**config.mk**
```make
export PLATFORM = asap7
export DESIGN_NAME = ex_multicycle
export DESIGN_NICKNAME = d
export VERILOG_FILES = /design/src/rtl/ex_multicycle.sv
export SDC_FILE = /design/constraint.sdc
export NUM_CORES = 1
export LEC_CHECK = 0
export BUFFER_PORTS_ARGS = -buffer_cell BUFx3_ASAP7_75t_R
export CAP_MARGIN = 20
export CORE_ASPECT_RATIO = 2
export CORE_MARGIN = 1
export CORE_UTILIZATION = 62
export CORNER = BC
export CTS_CLUSTER_DIAMETER = 15
export DETAILED_ROUTE_END_ITERATION = 16
export PLACE_DENSITY = 0.84
export SYNTH_ARGS = -nofsm -noshare
export SYNTH_HDL_FRONTEND = slang
export SYNTH_SLANG_ARGS = --single-unit
```
**constraint.sdc**
```tcl
# times in ps, capacitances in fF
create_clock -name clk -period 796 [get_ports clk]
set_input_delay 119.4 -clock clk [delete_from_list [all_inputs] [get_ports clk]]
set_output_delay 119.4 -clock clk [all_outputs]
set_load 5 [all_outputs]
```
**src/rtl/ex_multicycle.sv**
```systemverilog
// ex_multicycle: LEGv8 execute stage with single-cycle ALU, NZCV, branch adder, iterative MUL/DIV.
// Define EX_DIV_EN to build the restoring divider; otherwise UDIV/SDIV complete at once with op_err=1.
module ex_multicycle #(
  parameter int WIDTH    = 64,
  parameter int BR_SHIFT = 2,
  parameter int CNT_W    = 7
) (
  input  logic             clk,
  input  logic             rst_n,
  input  logic             in_valid,
  output logic             in_ready,
  input  logic [2:0]       op,
  input  logic [WIDTH-1:0] r_data1,
  input  logic [WIDTH-1:0] r_data2,
  input  logic [WIDTH-1:0] ex_data,
  input  logic             ALUSrc,
  input  logic             SregUp,
  input  logic [WIDTH-1:0] pc,
  output logic             out_valid,
  input  logic             out_ready,
  output logic [WIDTH-1:0] ALUOut,
  output logic [WIDTH-1:0] ALU_res,
  output logic             op_err,
  output logic             N,
  output logic             Z,
  output logic             C,
  output logic             V
);
  typedef enum logic [1:0] {S_IDLE, S_MUL, S_DIV, S_DONE} state_t;
  state_t state;
  logic [WIDTH-1:0] a_q, b_q, acc_q, b_sel, b_add, fast_y, mul_acc, step_acc, step_a, mc_y;
  logic [WIDTH:0] sum;
  logic [CNT_W-1:0] cnt_q;
  logic sreg_q, sub, fast_c, fast_v;
  assign in_ready  = state == S_IDLE;
  assign out_valid = state == S_DONE;
  assign b_sel     = ALUSrc ? ex_data : r_data2;
  assign sub       = op == 3'b011;
  assign b_add     = sub ? ~b_sel : b_sel;
  assign sum       = {1'b0, r_data1} + {1'b0, b_add} + {{WIDTH{1'b0}}, sub};
  assign fast_y    = op == 3'b000 ? r_data1 & b_sel :
                     op == 3'b001 ? r_data1 | b_sel :
                     op == 3'b111 ? b_sel :
                     op[2]        ? '0 : sum[WIDTH-1:0];
  assign fast_c    = op[2:1] == 2'b01 & sum[WIDTH];
  assign fast_v    = op[2:1] == 2'b01 & (r_data1[WIDTH-1] == b_add[WIDTH-1]) & (sum[WIDTH-1] != r_data1[WIDTH-1]);
`ifdef EX_DIV_EN
  logic neg_q;
  logic [WIDTH:0] rem_sh, diff;
  logic [WIDTH-1:0] q_nxt, a_mag, b_mag;
  assign rem_sh = {acc_q, a_q[WIDTH-1]};
  assign diff   = rem_sh - {1'b0, b_q};
  assign q_nxt  = {a_q[WIDTH-2:0], ~diff[WIDTH]};
  assign a_mag  = (op == 3'b110 && r_data1[WIDTH-1]) ? -r_data1 : r_data1;
  assign b_mag  = (op == 3'b110 && b_sel[WIDTH-1]) ? -b_sel : b_sel;
`endif
  always_comb begin
    mul_acc  = acc_q + (b_q[0] ? a_q : '0);
    step_acc = mul_acc;
    step_a   = a_q << 1;
    mc_y     = mul_acc;
`ifdef EX_DIV_EN
    if (state == S_DIV) begin
      step_acc = diff[WIDTH] ? rem_sh[WIDTH-1:0] : diff[WIDTH-1:0];
      step_a   = q_nxt;
      mc_y     = ~|b_q ? '0 : neg_q ? -q_nxt : q_nxt;
    end
`endif
  end
  always_ff @(posedge clk or negedge rst_n) begin
    if (!rst_n) begin
      state   <= S_IDLE;
      a_q     <= '0;
      b_q     <= '0;
      acc_q   <= '0;
      cnt_q   <= '0;
      sreg_q  <= 1'b0;
      ALUOut  <= '0;
      ALU_res <= '0;
      op_err  <= 1'b0;
      {N, Z, C, V} <= 4'b0000;
`ifdef EX_DIV_EN
      neg_q   <= 1'b0;
`endif
    end else begin
      case (state)
        S_IDLE: if (in_valid) begin
          a_q     <= r_data1;
          b_q     <= b_sel;
          acc_q   <= '0;
          cnt_q   <= '0;
          sreg_q  <= SregUp;
          ALU_res <= pc + (ex_data << BR_SHIFT);
          op_err  <= 1'b0;
          if (op == 3'b100) state <= S_MUL;
`ifdef EX_DIV_EN
          else if (op == 3'b101 || op == 3'b110) begin
            a_q   <= a_mag;
            b_q   <= b_mag;
            neg_q <= op == 3'b110 && (r_data1[WIDTH-1] ^ b_sel[WIDTH-1]);
            state <= S_DIV;
          end
`else
          else if (op == 3'b101 || op == 3'b110) begin
            ALUOut <= '0;
            op_err <= 1'b1;
            state  <= S_DONE;
          end
`endif
          else begin
            ALUOut <= fast_y;
            if (SregUp) {N, Z, C, V} <= {fast_y[WIDTH-1], ~|fast_y, fast_c, fast_v};
            state  <= S_DONE;
          end
        end
        S_DONE: if (out_ready) state <= S_IDLE;
        default: begin
          acc_q <= step_acc;
          a_q   <= step_a;
          b_q   <= state == S_MUL ? b_q >> 1 : b_q;
          cnt_q <= cnt_q + 1'b1;
          if (cnt_q == CNT_W'(WIDTH - 1)) begin
            ALUOut <= mc_y;
            if (sreg_q) {N, Z, C, V} <= {mc_y[WIDTH-1], ~|mc_y, 2'b00};
            state  <= S_DONE;
          end
        end
      endcase
    end
  end
endmodule

```
After elaboration in Yosys (flattened, before gate mapping):

Index checks and enable logic that the tools add are counted.
W data, S select, Z words.

* logic and storage cells: 113
* register bits after elaboration: 335
* output and inout bits: 135

* multiplexer cells: 54
* eq/ne operators: 17
* $add $sub $neg: 5
* reduce and logical (&&, ||, !) cells: 17
* bitwise operators: 7

Operators with widths (number)
* $mux W64: 15
* $pmux W64 S2: 4
* $add A64 B64 Y64: 2
* $reduce_or A64 Y1: 2
* $add A64 B64 Y65: 1
* $add A65 B1 Y65: 1
* $and A64 B64 Y64: 1
* $not A64 Y64: 1
* $or A64 B64 Y64: 1
* $mux W1: 24
* $pmux W7 S2: 1
* $eq A3 B3 Y1 const B: 4
* $mux W2: 4
* $pmux W1 S2: 4
* $add A7 B1 Y7 const B: 1
* $eq A7 B6 Y1 const B: 1
* $mux W7: 1
* $reduce_and A7 Y1: 1
* $ne A2 B2 Y1 const B: 3
* $reduce_and A3 Y1: 2
* $reduce_bool A2 Y1: 3
* $eq A2 B1 Y1 const B: 2
* $ne A2 B1 Y1 const B: 2
* $pmux W2 S2: 1
* other kinds (14): 18

Logic depth before layout (Yosys ltp):

Gate-level depths: netlist (run 1).

* depth after elaboration: 16
* depth in mapped cells: 29
* depth with buffers taken out: 22

Least setup slack after synthesis (run 1):

Ideal clock, no wire load.

* kind: register to register
* start: reg b_q[0]
* end: reg Z
* path buffers: 10
* stages on the path, launching flop included: 30
* arrival: 735.9 ps
* slack: 45.4 ps
* cell sequence: DFFASRHQNx1 BUFx6f BUFx3 BUFx3 BUFx3 BUFx3 BUFx3 BUFx2 BUFx2 BUFx2 BUFx2 OR2x2 FAx1 INVx1 OA21x2 OR3x1 AO33x2 AO21x1 OA21x2 OA211x2 OR3x2 NAND2x1 XNOR2x2 AND3x1 AND5x1 AND5x1 AND5x1 AND5x1 AND5x2 OA31x2

* longest elaborated chain between the ends: 7

Ends and longest elaborated chain
* from (decl): RTL line 31 `logic [WIDTH-1:0] a_q, b_q, acc_q, b_sel, b_add, fast_y, mul_acc, step_acc, step_a, mc_y;`
* from (signal assigned): RTL line 89 `b_q <= b_sel;`
* from (signal assigned): RTL line 120 `b_q <= state == S_MUL ? b_q >> 1 : b_q;`
* $mux W64: RTL line 58 `mul_acc = acc_q + (b_q[0] ? a_q : '0);`
* $add A64 B64 Y64: RTL line 58
* $reduce_or A64 Y1: RTL line 124 `if (sreg_q) {N, Z, C, V} <= {mc_y[WIDTH-1], ~|mc_y, 2'b00};`
* $logic_not A1 Y1: RTL line 124
* $mux W1: RTL line 124
* $mux W1: RTL line 122 `if (cnt_q == CNT_W'(WIDTH - 1)) begin`
* $pmux W1 S2: RTL line 86 `case (state)`
* to (signal assigned): RTL line 112 `if (SregUp) {N, Z, C, V} <= {fast_y[WIDTH-1], ~|fast_y, fast_c, fast_v};`
* to (signal assigned): RTL line 124
* to (decl): RTL line 25 `output logic Z,`

Every way passes these cells. The select of a mux whose other input is x is not followed.
A chain may end at the register's enable or synchronous reset.

Worst setup path in the final report (run 1):

* start: in ALUSrc
* end: reg Z

* longest elaborated chain between the ends: 16
* elaborated cells on any way between the ends: 18
* those cells by class: add/sub (2); mux (11); bitwise (3); reduce/logical (2)

Ends and longest elaborated chain
* from (decl): RTL line 16 `input logic ALUSrc,`
* $mux W64 *: RTL line 37 `assign b_sel = ALUSrc ? ex_data : r_data2;`
* $not A64 Y64: RTL line 39 `assign b_add = sub ? ~b_sel : b_sel;`
* $mux W64: RTL line 39
* $add A64 B64 Y65: RTL line 40 `assign sum = {1'b0, r_data1} + {1'b0, b_add} + {{WIDTH{1'b0}}, sub};`
* $add A65 B1 Y65: RTL line 40
* $mux W64: RTL line 44 `op[2] ? '0 : sum[WIDTH-1:0];`
* $mux W64: RTL line 43 `op == 3'b111 ? b_sel :`
* $mux W64: RTL line 42 `op == 3'b001 ? r_data1 | b_sel :`
* $mux W64 *: RTL line 41 `assign fast_y = op == 3'b000 ? r_data1 & b_sel :`
* $reduce_or A64 Y1 *: RTL line 112
* $logic_not A1 Y1 *: RTL line 112
* $mux W1 *: RTL line 112
* $mux W1 *: RTL line 104 `else if (op == 3'b101 || op == 3'b110) begin`
* $mux W1 *: RTL line 95 `if (op == 3'b100) state <= S_MUL;`
* $mux W1 *: RTL line 87 `S_IDLE: if (in_valid) begin`
* $pmux W1 S2 *: RTL line 86

Every way passes the cells marked *; elsewhere a longest branch is shown, timed or not. The select of a mux whose other input is x is not followed.

==> out/results.ini, run 1 <==
[setup_path]
path_max_fanout=79
regToRegEndpoint=Z
timing.rr.start=b_q[0]
crit_buf_inv=4
critPathArrivalTime_ps=720
startpoint_type=primary input
crit_cells=19
crit_top_cell=AND4x1
cp.required_ps=845
timing.critical_path.to=Z
timing_worst_setup_path_type=primary input to register
path_cells=BUFx3, INVx3, BUFx6f, BUFx3, AO21x1, XNOR2x2, AND2x2, AO32x1, AND2x2, AO221x1, AO21x1, XOR2x2, AOI221x1, AND5x1, AND4x1, AND4x1, AND4x1, AND5x1, OA31x2
crit_slowest_cell=BUFx3
cp-startpoint=ALUSrc
cp_slowest_stage_delay_ps=58
rr_worst_depth=17
path_delay_family=simple AND/OR/NAND/NOR gates
r2r_slack_ps=144
end_kind=register

[power_and_ir_drop]
ir_drop_mv=4.17
p_sw_mw=2.87
power.density_mw_per_mm2=9780
p_comb_share_pct=67.8
seqPwrFrac_pct=23.1
power_frac_clock_pct=9.1
fin_total_pwr_mw=6.45
leakage_nw=416
power.internal_mw=3.58
switching_share_pct=44.4

[min_path]
min_path_type=register to register

[clocking]
clock-root-buffer=BUFx16f
cts_made_buffers=18
post-cts-setup-buffers=0
hold_buffers=0
cts_tree=done
cts_buffer_depth=3
worstSkewPairLatency_ps=67
htree_num_levels=1
numClockSinks=335
ctsResizeCount=0
clk_pin_slew_worst_paths_ps=16

[place]
post-dp-hpwl_um=13400
dp_slack_ps=74.0
placedCellCount=5833
routabilityCongestion=0.670
placement.io_buffers=399
placed_cell_area_um2=649

[cells_and_area]
fin_cells=5864
antenna_cells=0
fin_nets=5793
drive_gt1_share_pct=40.6
areaGrowthSynthToFinish_pct=7.28
postLayoutCoreUtil_pct=67.1
finalInstanceArea_um2=659
fillerInstances=5354

[global_routing]
grt_pass1_vias=46200
grt_max_degree=112
grt_overflow_total=0
grt_usage_pct=17.5
grt_pass1_wl_um=25100

[sta]
holdWs_ps=39.4
final_max_slew_viol_count=0
grt_setup_unrepaired=false
tns_ps=0
setup_violations=0
fmax_mhz=1490
finalWorstSetupSlack_ps=125
finalCritPeriodShare_pct=84.3
hold_viol=0
layout_min_cycle_time_ps=671
fin_skew_ps=7.75
maxSlewHeadroom_pct=1.81
tightest_slew_ps=314

[floorplan]
die_w_um=24.3
start_util_pct=62.5
boundaryPins=400
die_y_um=46.5
coreArea_um2=983
rows=164
dieArea_mm2=0.00113

[synthesis]
synth_cell_types=50
synth_ff_type=DFFASRHQNx1
synth_area_um2=614
ys_warn_count=1
ys_seq_elements=335
syn_inst=5119
async_flop_share_pct=100
yosysSeqAreaShare_pct=20.7
avgSynthCellArea_um2=0.120

[route]
first_pass_iters=5
drc=0
drt-total-wl_um=17000
wl_per_cell_um=2.89
drt_iter0_drc=1432
detail-route-antenna-nets=0
via_per_inst=8.78
vias=51500

[run]
drv_cap=0

[run_status]
status=completed

## cell type report
type                    instances  area (um2)  share of cell area (%)
clock buffers                  22        8.50                    1.29
clock inverters                 9        1.59                   0.241
multi-input cells            3980         440                    66.7
flip-flops and latches        335         127                    19.3
tie cells                     335        14.7                    2.22
well taps                     328        9.56                    1.45
inverters                     400        17.6                    2.66
repair buffers                455        40.6                    6.16
## per-layer routing
metal  wire length [um]  GRT usage (%)
M7                   69          0.581
M6                    7         0.0112
M5                 1070           6.87
M4                 2490           4.68
M3                 8640           37.8
M2                 4680           35.2
## state kept, by name, summed over array words and instances, names as in the netlist, 2 cells and up
signal	count
cnt_q	7
acc_q	64
b_q	64
a_q	64
ALU_res	64
state	2
ALUOut	64
## cell families (layout without fill, tap and decap cells)
logic type,count (synthesis),count (layout),share of synthesized area [%]
DFF,335,335,20.7
AOI/OAI and AO/OA,1612,1612,29.8
adders and majority gates,175,175,3.77
other,1,335,0.00712
and+or+nand+nor,1720,1720,25.6
xor gates and xnor gates,473,473,12.4
buffers and inverters,803,886,7.80
## Yosys cell counts, types with 181 or more instances
library cell	number	area, um2
AND2x2	378	33.1
AND3x1	219	19.2
AO21x1	536	46.9
AOI21x1	181	21.1
BUFx2	361	26.3
DFFASRHQNx1	335	127
INVx1	399	17.5
NAND2x1	270	23.6
OA211x2	243	28.3
OA21x2	193	19.7
OR2x2	202	17.7
OR3x1	221	19.3
XNOR2x2	345	55.3
## how the worst min path moves through the flow
stage | from | to | slack, ps | depth (start not counted)
final | ALUOut[23] | ALUOut[23] | 39 | 1
after global routing | ALUOut[53] | ALUOut[53] | 40 | 1
after CTS | ALUOut[53] | ALUOut[53] | 40 | 1
after detailed placement | ALUOut[23] | ALUOut[23] | 40 | 1
after global placement | ALUOut[10] | ALUOut[10] | 39 | 1
after floorplan | ALUOut[51] | ALUOut[51] | 38 | 1
## cells in the final DEF, fill, tap and decap left out, types with 7 or more instances in the layout
master | netlist | layout
AND2x2 | 378 | 377
AND3x1 | 219 | 218
AND4x1 | 93 | 93
AND5x1 | 25 | 25
AO211x2 | 13 | 13
AO21x1 | 536 | 536
AO221x1 | 72 | 72
AO22x1 | 42 | 42
AO31x2 | 7 | 7
AO32x1 | 42 | 42
AOI211x1 | 21 | 21
AOI21x1 | 181 | 181
AOI221x1 | 13 | 13
AOI22x1 | 15 | 15
BUFx24 | 0 | 16
BUFx3 | 33 | 442
BUFx6f | 5 | 12
DFFASRHQNx1 | 335 | 335
INVx1 | 399 | 398
MAJx2 | 172 | 172
NAND2x1 | 270 | 267
NAND3x1 | 7 | 7
NOR2x1 | 178 | 178
NOR3x1 | 27 | 27
OA211x2 | 243 | 243
OA21x2 | 193 | 193
OA222x2 | 10 | 10
OA22x2 | 34 | 34
OA31x2 | 8 | 8
OAI21x1 | 88 | 88
OAI22x1 | 70 | 70
OR2x2 | 202 | 202
OR3x1 | 221 | 221
OR4x1 | 63 | 63
OR5x1 | 34 | 34
TIEHIx1 | 1 | 335
XNOR2x2 | 345 | 345
XOR2x2 | 126 | 126
## power by group through the flow
stage | clock [mW] | combinational, mW | sequential, mW
5_1_grt | 0.601 | 4.50 | 1.51
3_3_place_gp | 0 | 4.28 | 1.49
6_report | 0.585 | 4.37 | 1.49
4_1_cts | 0.584 | 4.33 | 1.49
3_5_place_dp | 0 | 4.32 | 1.50
2_1_floorplan | 0 | 3.91 | 1.30
(Power assumes the default switching activity.)
==> inputs of run 2 (changes only) <==
--- a/config.mk
+++ b/config.mk
@@ -9,11 +9,11 @@
 export CAP_MARGIN = 20
 export CORE_ASPECT_RATIO = 2
 export CORE_MARGIN = 1
-export CORE_UTILIZATION = 62
+export CORE_UTILIZATION = 56
 export CORNER = BC
 export CTS_CLUSTER_DIAMETER = 15
 export DETAILED_ROUTE_END_ITERATION = 16
-export PLACE_DENSITY = 0.84
+export PLACE_DENSITY = 0.8
 export SYNTH_ARGS = -nofsm -noshare
 export SYNTH_HDL_FRONTEND = slang
 export SYNTH_SLANG_ARGS = --single-unit
==> constraint.sdc (replaced) <==
# times in ps, capacitances in fF
create_clock -name clk -period 548 [get_ports clk]
set_input_delay 82.2 -clock clk [delete_from_list [all_inputs] [get_ports clk]]
set_output_delay 82.2 -clock clk [all_outputs]
set_load 5 [all_outputs]
==> run 2 against run 1 <==
  * Critical path depth increased by 5
  * Utilization fell by 1.9 points
  * Clock skew is 1.6 ps higher
  * Global-route usage fell by 1.3 points
  * Sequential power grew 42%
  * First-iteration DRC count decreased by 8.3%
  * Wire length up 1.6%
  * Final cell count up 9.6%
  * Non-clock buffer count grew 544
  * Via count is 3.5% higher
  * Largest cell class unchanged
  * Highest routed layer unchanged
==> out/results.ini, run 2 (synthesis gave the netlist of run 1 again) <==
[route]
detail-route-antenna-nets=0
wl_per_cell_um=2.68
drc=0
dr_wl_m4_um=2310
drt-total-wl_um=17200
via_per_inst=8.30
first_pass_iters=6
vias=53300
wl_m2_um=4870
dr_wl_m3_um=9160
drt_iter0_drc=1313

[setup_path]
cp.required_ps=595
path_delay_family=simple AND/OR/NAND/NOR gates
end_kind=register
cp_slowest_stage_delay_ps=32
path_max_fanout=5
crit_top_cell=AND4x1
path_cells=BUFx6f, AND2x4, AO21x2, AND2x4, OR2x2, FAx1, INVx1, OR4x1, AND3x1, AO33x2, AND2x4, AO221x2, BUFx6f, AOI221x1, AND3x1, OA21x2, AND4x1, AND4x1, AND5x2, AND4x1, AND4x1, AND4x1, AND5x1, OA31x2
crit_slowest_cell=AND5x1
crit_buf_inv=3
timing_worst_setup_path_type=primary input to register
r2r_slack_ps=1
startpoint_type=primary input
critPathArrivalTime_ps=595

[floorplan]
die_w_um=25.4
boundaryPins=400
coreArea_mm2=0.00109
rows=173
start_util_pct=56.2
dieArea_mm2=0.00124
die_y_um=48.8

[sta]
fmax_mhz=1830
setup_violations=0
fin_skew_ps=9.39
finalCritPeriodShare_pct=100
layout_min_cycle_time_ps=548
final_max_slew_viol_count=0
tightest_slew_ps=277
hold_viol=0
maxSlewHeadroom_pct=13.5
finalWorstSetupSlack_ps=0.0985

[clocking]
numClockSinks=335
cts_buffer_depth=3
cts_made_buffers=18
worstSkewPairLatency_ps=69
clock-root-buffer=BUFx16f
clk_pin_slew_worst_paths_ps=15
htree_num_levels=1
cts_tree=done

[place]
placedCellCount=6386
routabilityCongestion=0.670
placement.io_buffers=399
dp_slack_ps=-61.4
post-dp-hpwl_um=14100

[power_and_ir_drop]
power.density_mw_per_mm2=13800
leakage_nw=461
ir_drop_mv=7.40

[cells_and_area]
fillerInstances=5822
layout_common_cells=951 x BUFx3, 535 x AO21x1, 398 x INVx1
drive_gt1_share_pct=46.1
fin_cells=6427
fin_nets=6337
areaGrowthSynthToFinish_pct=15.8
antenna_cells=0
final_common_cell=BUFx3

[run]
drv_cap=0

[min_path]
min_path_type=primary input to asynchronous set/reset pin

[run_status]
status=completed

[global_routing]
grt_pass1_wl_um=25700
grt_pass1_vias=48300
grt_overflow_total=0
grt_usage_pct=16.1
grt_max_degree=85

[run 2: final timing paths]
check	from	to	cells past startpoint
worst max-delay path	ALUSrc	Z	24
worst min-delay path	rst_n	acc_q[59]	1
worst max register to register	b_q[0]	Z	19
worst min register to register	ALUOut[51]	ALUOut[51]	1
max in group asynchronous	rst_n	b_q[0]	2
min in group clk	SregUp	sreg_q	2
[run 2: stage by stage]
stage / power, mW / hold WS (ps) / instance area, um2 / util, % / TNS, ps
3_3_place_gp: 8.76 / 39.4 / 699 / 64.0 / -96.4
6_report: 9.80 / 23.8 / 712 / 65.1 / 0
5_1_grt: 10.1 / 20.1 / 712 / 65.1 / -0.406
4_1_cts: 9.72 / 12.6 / 710 / 65.0 / 0
3_5_place_dp: 8.83 / 39.8 / 699 / 64.0 / -112
2_1_floorplan: 7.62 / 38.0 / 631 / - / -142
[run 2: layout make-up]
cell class | instances | area, um2 | share of cell area, %
tie cells | 335 | 14.7 | 2.06
inverters | 400 | 17.6 | 2.47
flip-flops and latches | 335 | 127 | 17.8
well taps | 346 | 10.1 | 1.42
repair buffers | 999 | 90.7 | 12.8
clock buffers | 24 | 8.97 | 1.26
clock inverters | 8 | 2.14 | 0.301
multi-input cells | 3980 | 440 | 61.9
[run 2: routing by layer]
metal | up-vias | part of all wire [%] | global-route usage (%)
M4 | 534 | 13 | 3.65
M5 | 24 | 4.6 | 4.71
M6 | 20 | 0.046 | 0.0201
M3 | 4101 | 53 | 36.6
M2 | 29000 | 28 | 32.5
M7 | - | 0.53 | 0.760
M1 | 19700 | - | -
[run 2: power breakdown]
| part | internal (mW) | switching [mW] | leakage, nW |
|---|---|---|---|
| Clock | 0.508 | 0.375 | 10.2 |
| Combinational | 3.47 | 3.34 | 412 |
| Sequential | 1.59 | 0.520 | 39.0 |
| Total | 5.56 | 4.24 | 461 |
[run 2: what timing repair did]
item / 4_1_cts / 5_1_grt
hold buffers: 0 / 0
setup endpoints to repair: 1 / 1
resized for setup: 0 / 16
setup buffers: 2 / 6
pin swaps: 1 / 27
gates cloned: 0 / 1
[run 2: worst register-to-register path: stages (launching register included)]
cell         delay [ps]
DFFASRHQNx1          54
BUFx4f               34
INVx1                40
BUFx6f               22
OA21x2               47
OR3x1                24
NAND2x1              19
AND3x1               24
AND3x1               19
AO21x1               21
AO221x1              25
AO221x1              25
AO21x1               22
AOI211x1             16
XNOR2x2              24
NOR2x1                9
AND4x1               24
AND4x1               24
AND5x2               33
OA31x2               23
==> inputs of run 3 (changes only) <==
--- a/config.mk
+++ b/config.mk
@@ -5,6 +5,7 @@
 export SDC_FILE = /design/constraint.sdc
 export NUM_CORES = 1
 export LEC_CHECK = 0
+export ABC_AREA = 1
 export BUFFER_PORTS_ARGS = -buffer_cell BUFx3_ASAP7_75t_R
 export CAP_MARGIN = 20
 export CORE_ASPECT_RATIO = 2
==> run 3 against run 2 <==
  * Fmax rose by 16%
  * Critical path depth did not move
  * Clock-buffer cell count down 4
  * Clock skew is 0.30 ps lower
  * Clock power shrank 4.5%
  * Critical path type unchanged
  * Critical endpoint unchanged
==> out/results.ini, run 3 <==
[setup_path]
crit_buf_inv=3
cp_slowest_stage_delay_ps=32
path_cells=BUFx4, BUFx6f, NAND2x1, OAI21x1, XOR2x2, XOR2x2, NOR2x1, NAND2x1, NOR2x1, NAND2x1, AOI21x1, OAI21x1, NAND2x1, INVx1, NAND2x1, AOI21x1, OAI21x1, NOR2x1, NAND2x1, NOR2x1, NAND2x1, NOR3x1, AOI21x1, AOI21x1
startpoint_type=primary input
crit_slowest_cell=XOR2x2
timing_worst_setup_path_type=primary input to register
end_kind=register
cp.required_ps=596
critPathArrivalTime_ps=520
path_delay_family=simple AND/OR/NAND/NOR gates
crit_top_cell=NAND2x1
path_max_fanout=23

[power_and_ir_drop]
fin_total_pwr_mw=2.76
p_sw_mw=1.21
p_comb_share_pct=47.8
leakage_nw=431
power.density_mw_per_mm2=4150
switching_share_pct=43.7
seqPwrFrac_pct=21.6
ir_drop_mv=3.02
power.internal_mw=1.55
power_frac_clock_pct=30.6

[synthesis]
yosysMostFrequentCell=INVx1
avgSynthCellArea_um2=0.110
ys_warn_count=1
synth_cell_types=45
synth_top_area_share_pct=21.0
syn_inst=5484
synthTopCellsByCount=816 x INVx1, 695 x NAND2x1, 656 x AO21x1
synth_ff_type=DFFASRHQNx1
async_flop_share_pct=100
ys_seq_elements=335
synth_area_um2=606
synth_top_area_cell=DFFASRHQNx1
yosysSeqAreaShare_pct=21.0
yosys-top-cells-area=DFFASRHQNx1 21%, NAND2x1 10%, OAI21x1 10%, AO21x1 9.5%, NOR2x1 8.9%

[route]
dr_wl_m4_um=2100
drt_iter0_drc=908
wl_m2_um=4730
first_pass_iters=4
drc=0
drt-total-wl_um=17200
vias=50200
dr_wl_m3_um=8940
top_layer_used=M7
wl_per_cell_um=2.66
detail-route-antenna-nets=0
via_per_inst=7.79

[floorplan]
coreArea_mm2=0.00107
boundaryPins=400
start_util_pct=56.5
die_w_um=25.3
rows=171
die_y_um=48.5
dieArea_mm2=0.00123

[clocking]
cts_tree=done
numClockSinks=335
clk_pin_slew_worst_paths_ps=16
clock-root-buffer=BUFx16f
hold_buffers=0
ctsResizeCount=0
cts_buffer_depth=3
cts_made_buffers=18
post-cts-setup-buffers=0
worstSkewPairLatency_ps=69
htree_num_levels=1

[sta]
tns_ps=0
finalCritPeriodShare_pct=86.1
final_max_slew_viol_count=0
fmax_mhz=2120
grt_setup_unrepaired=false
setup_violations=0
maxSlewHeadroom_pct=16.9
fin_skew_ps=9.09
layout_min_cycle_time_ps=472
tightest_slew_ps=266
hold_viol=0

[global_routing]
grt_pass1_wl_um=25300
grt_pass1_vias=46700
grt_overflow_total=0
grt_usage_pct=16.4
grt_max_degree=122

[cells_and_area]
fillerInstances=6028
fin_nets=6357
drive_gt1_share_pct=22.7
final_common_cell=INVx1
postLayoutCoreUtil_pct=62.0
antenna_cells=0
layout_common_cells=811 x INVx1, 695 x NAND2x1, 656 x AO21x1
areaGrowthSynthToFinish_pct=9.74

[place]
placement.io_buffers=399
routabilityCongestion=0.737
post-dp-hpwl_um=14400

[run_status]
status=completed

[min_path]
min_path_type=primary input to asynchronous set/reset pin

[run]
drv_cap=0

## run 3: layout make-up
type,instances,area [um2],area share [%]
multi-input cells,4095,423,63.6
flip-flops and latches,335,127,19.1
repair buffers,472,42.9,6.46
inverters,832,36.8,5.53
tie cells,335,14.7,2.20
well taps,342,9.97,1.50
clock buffers,20,8.19,1.23
clock inverters,12,2.35,0.353
## run 3: power groups by stage
stage          logic, mW  registers (mW)  clock network (mW)
2_1_floorplan       1.06           0.612                   0
3_3_place_gp        1.28           0.612                   0
3_5_place_dp        1.29           0.612                   0
4_1_cts             1.30           0.596               0.846
5_1_grt             1.35           0.594               0.872
6_report            1.32           0.595               0.844
## run 3: final timing paths
kind                              start          end  slack, ps  cells past startpoint
worst min register to register  b_q[63]      b_q[63]         38                      1
worst max-delay path             ALUSrc            Z         76                     24
min in group clk                  pc[1]   ALU_res[1]         25                      2
worst min-delay path              rst_n  ALU_res[14]         16                      1
worst max register to register   b_q[0]            Z         88                     21
max in group asynchronous         rst_n    acc_q[63]        358                      2
## run 3: cell families (layout without fill, tap and decap cells)
group | after synthesis | in the layout | synth area share, %
AND/OR/NAND/NOR | 1923 | 1923 | 29.0
buffers and inverters | 1053 | 1336 | 9.28
adder cells (fa/ha/maj) | 10 | 10 | 0.253
flip-flops | 335 | 335 | 21.0
AO/OA/AOI/OAI | 1902 | 1902 | 33.6
XOR/XNOR | 260 | 260 | 6.91
other | 1 | 335 | 0.00722
## run 3: metal layers
metal | GRT usage (%) | up-vias
M3 | 36.5 | 3696
M1 | - | 18700
M7 | 0.638 | -
M2 | 31.2 | 27100
M5 | 7.95 | 18
M4 | 3.80 | 667
M6 | 0.0506 | 18
## run 3: stage by stage
step,worst slack (ps),hold slack (ps),instance area (um2),instances
2_1_floorplan,67.3,36.2,620,5818
3_3_place_gp,31.2,37.4,654,6410
3_5_place_dp,26.5,37.7,654,6410
4_1_cts,95.3,11.4,664,6442
5_1_grt,71.1,18.8,665,6443
6_report,76.1,15.7,665,6443
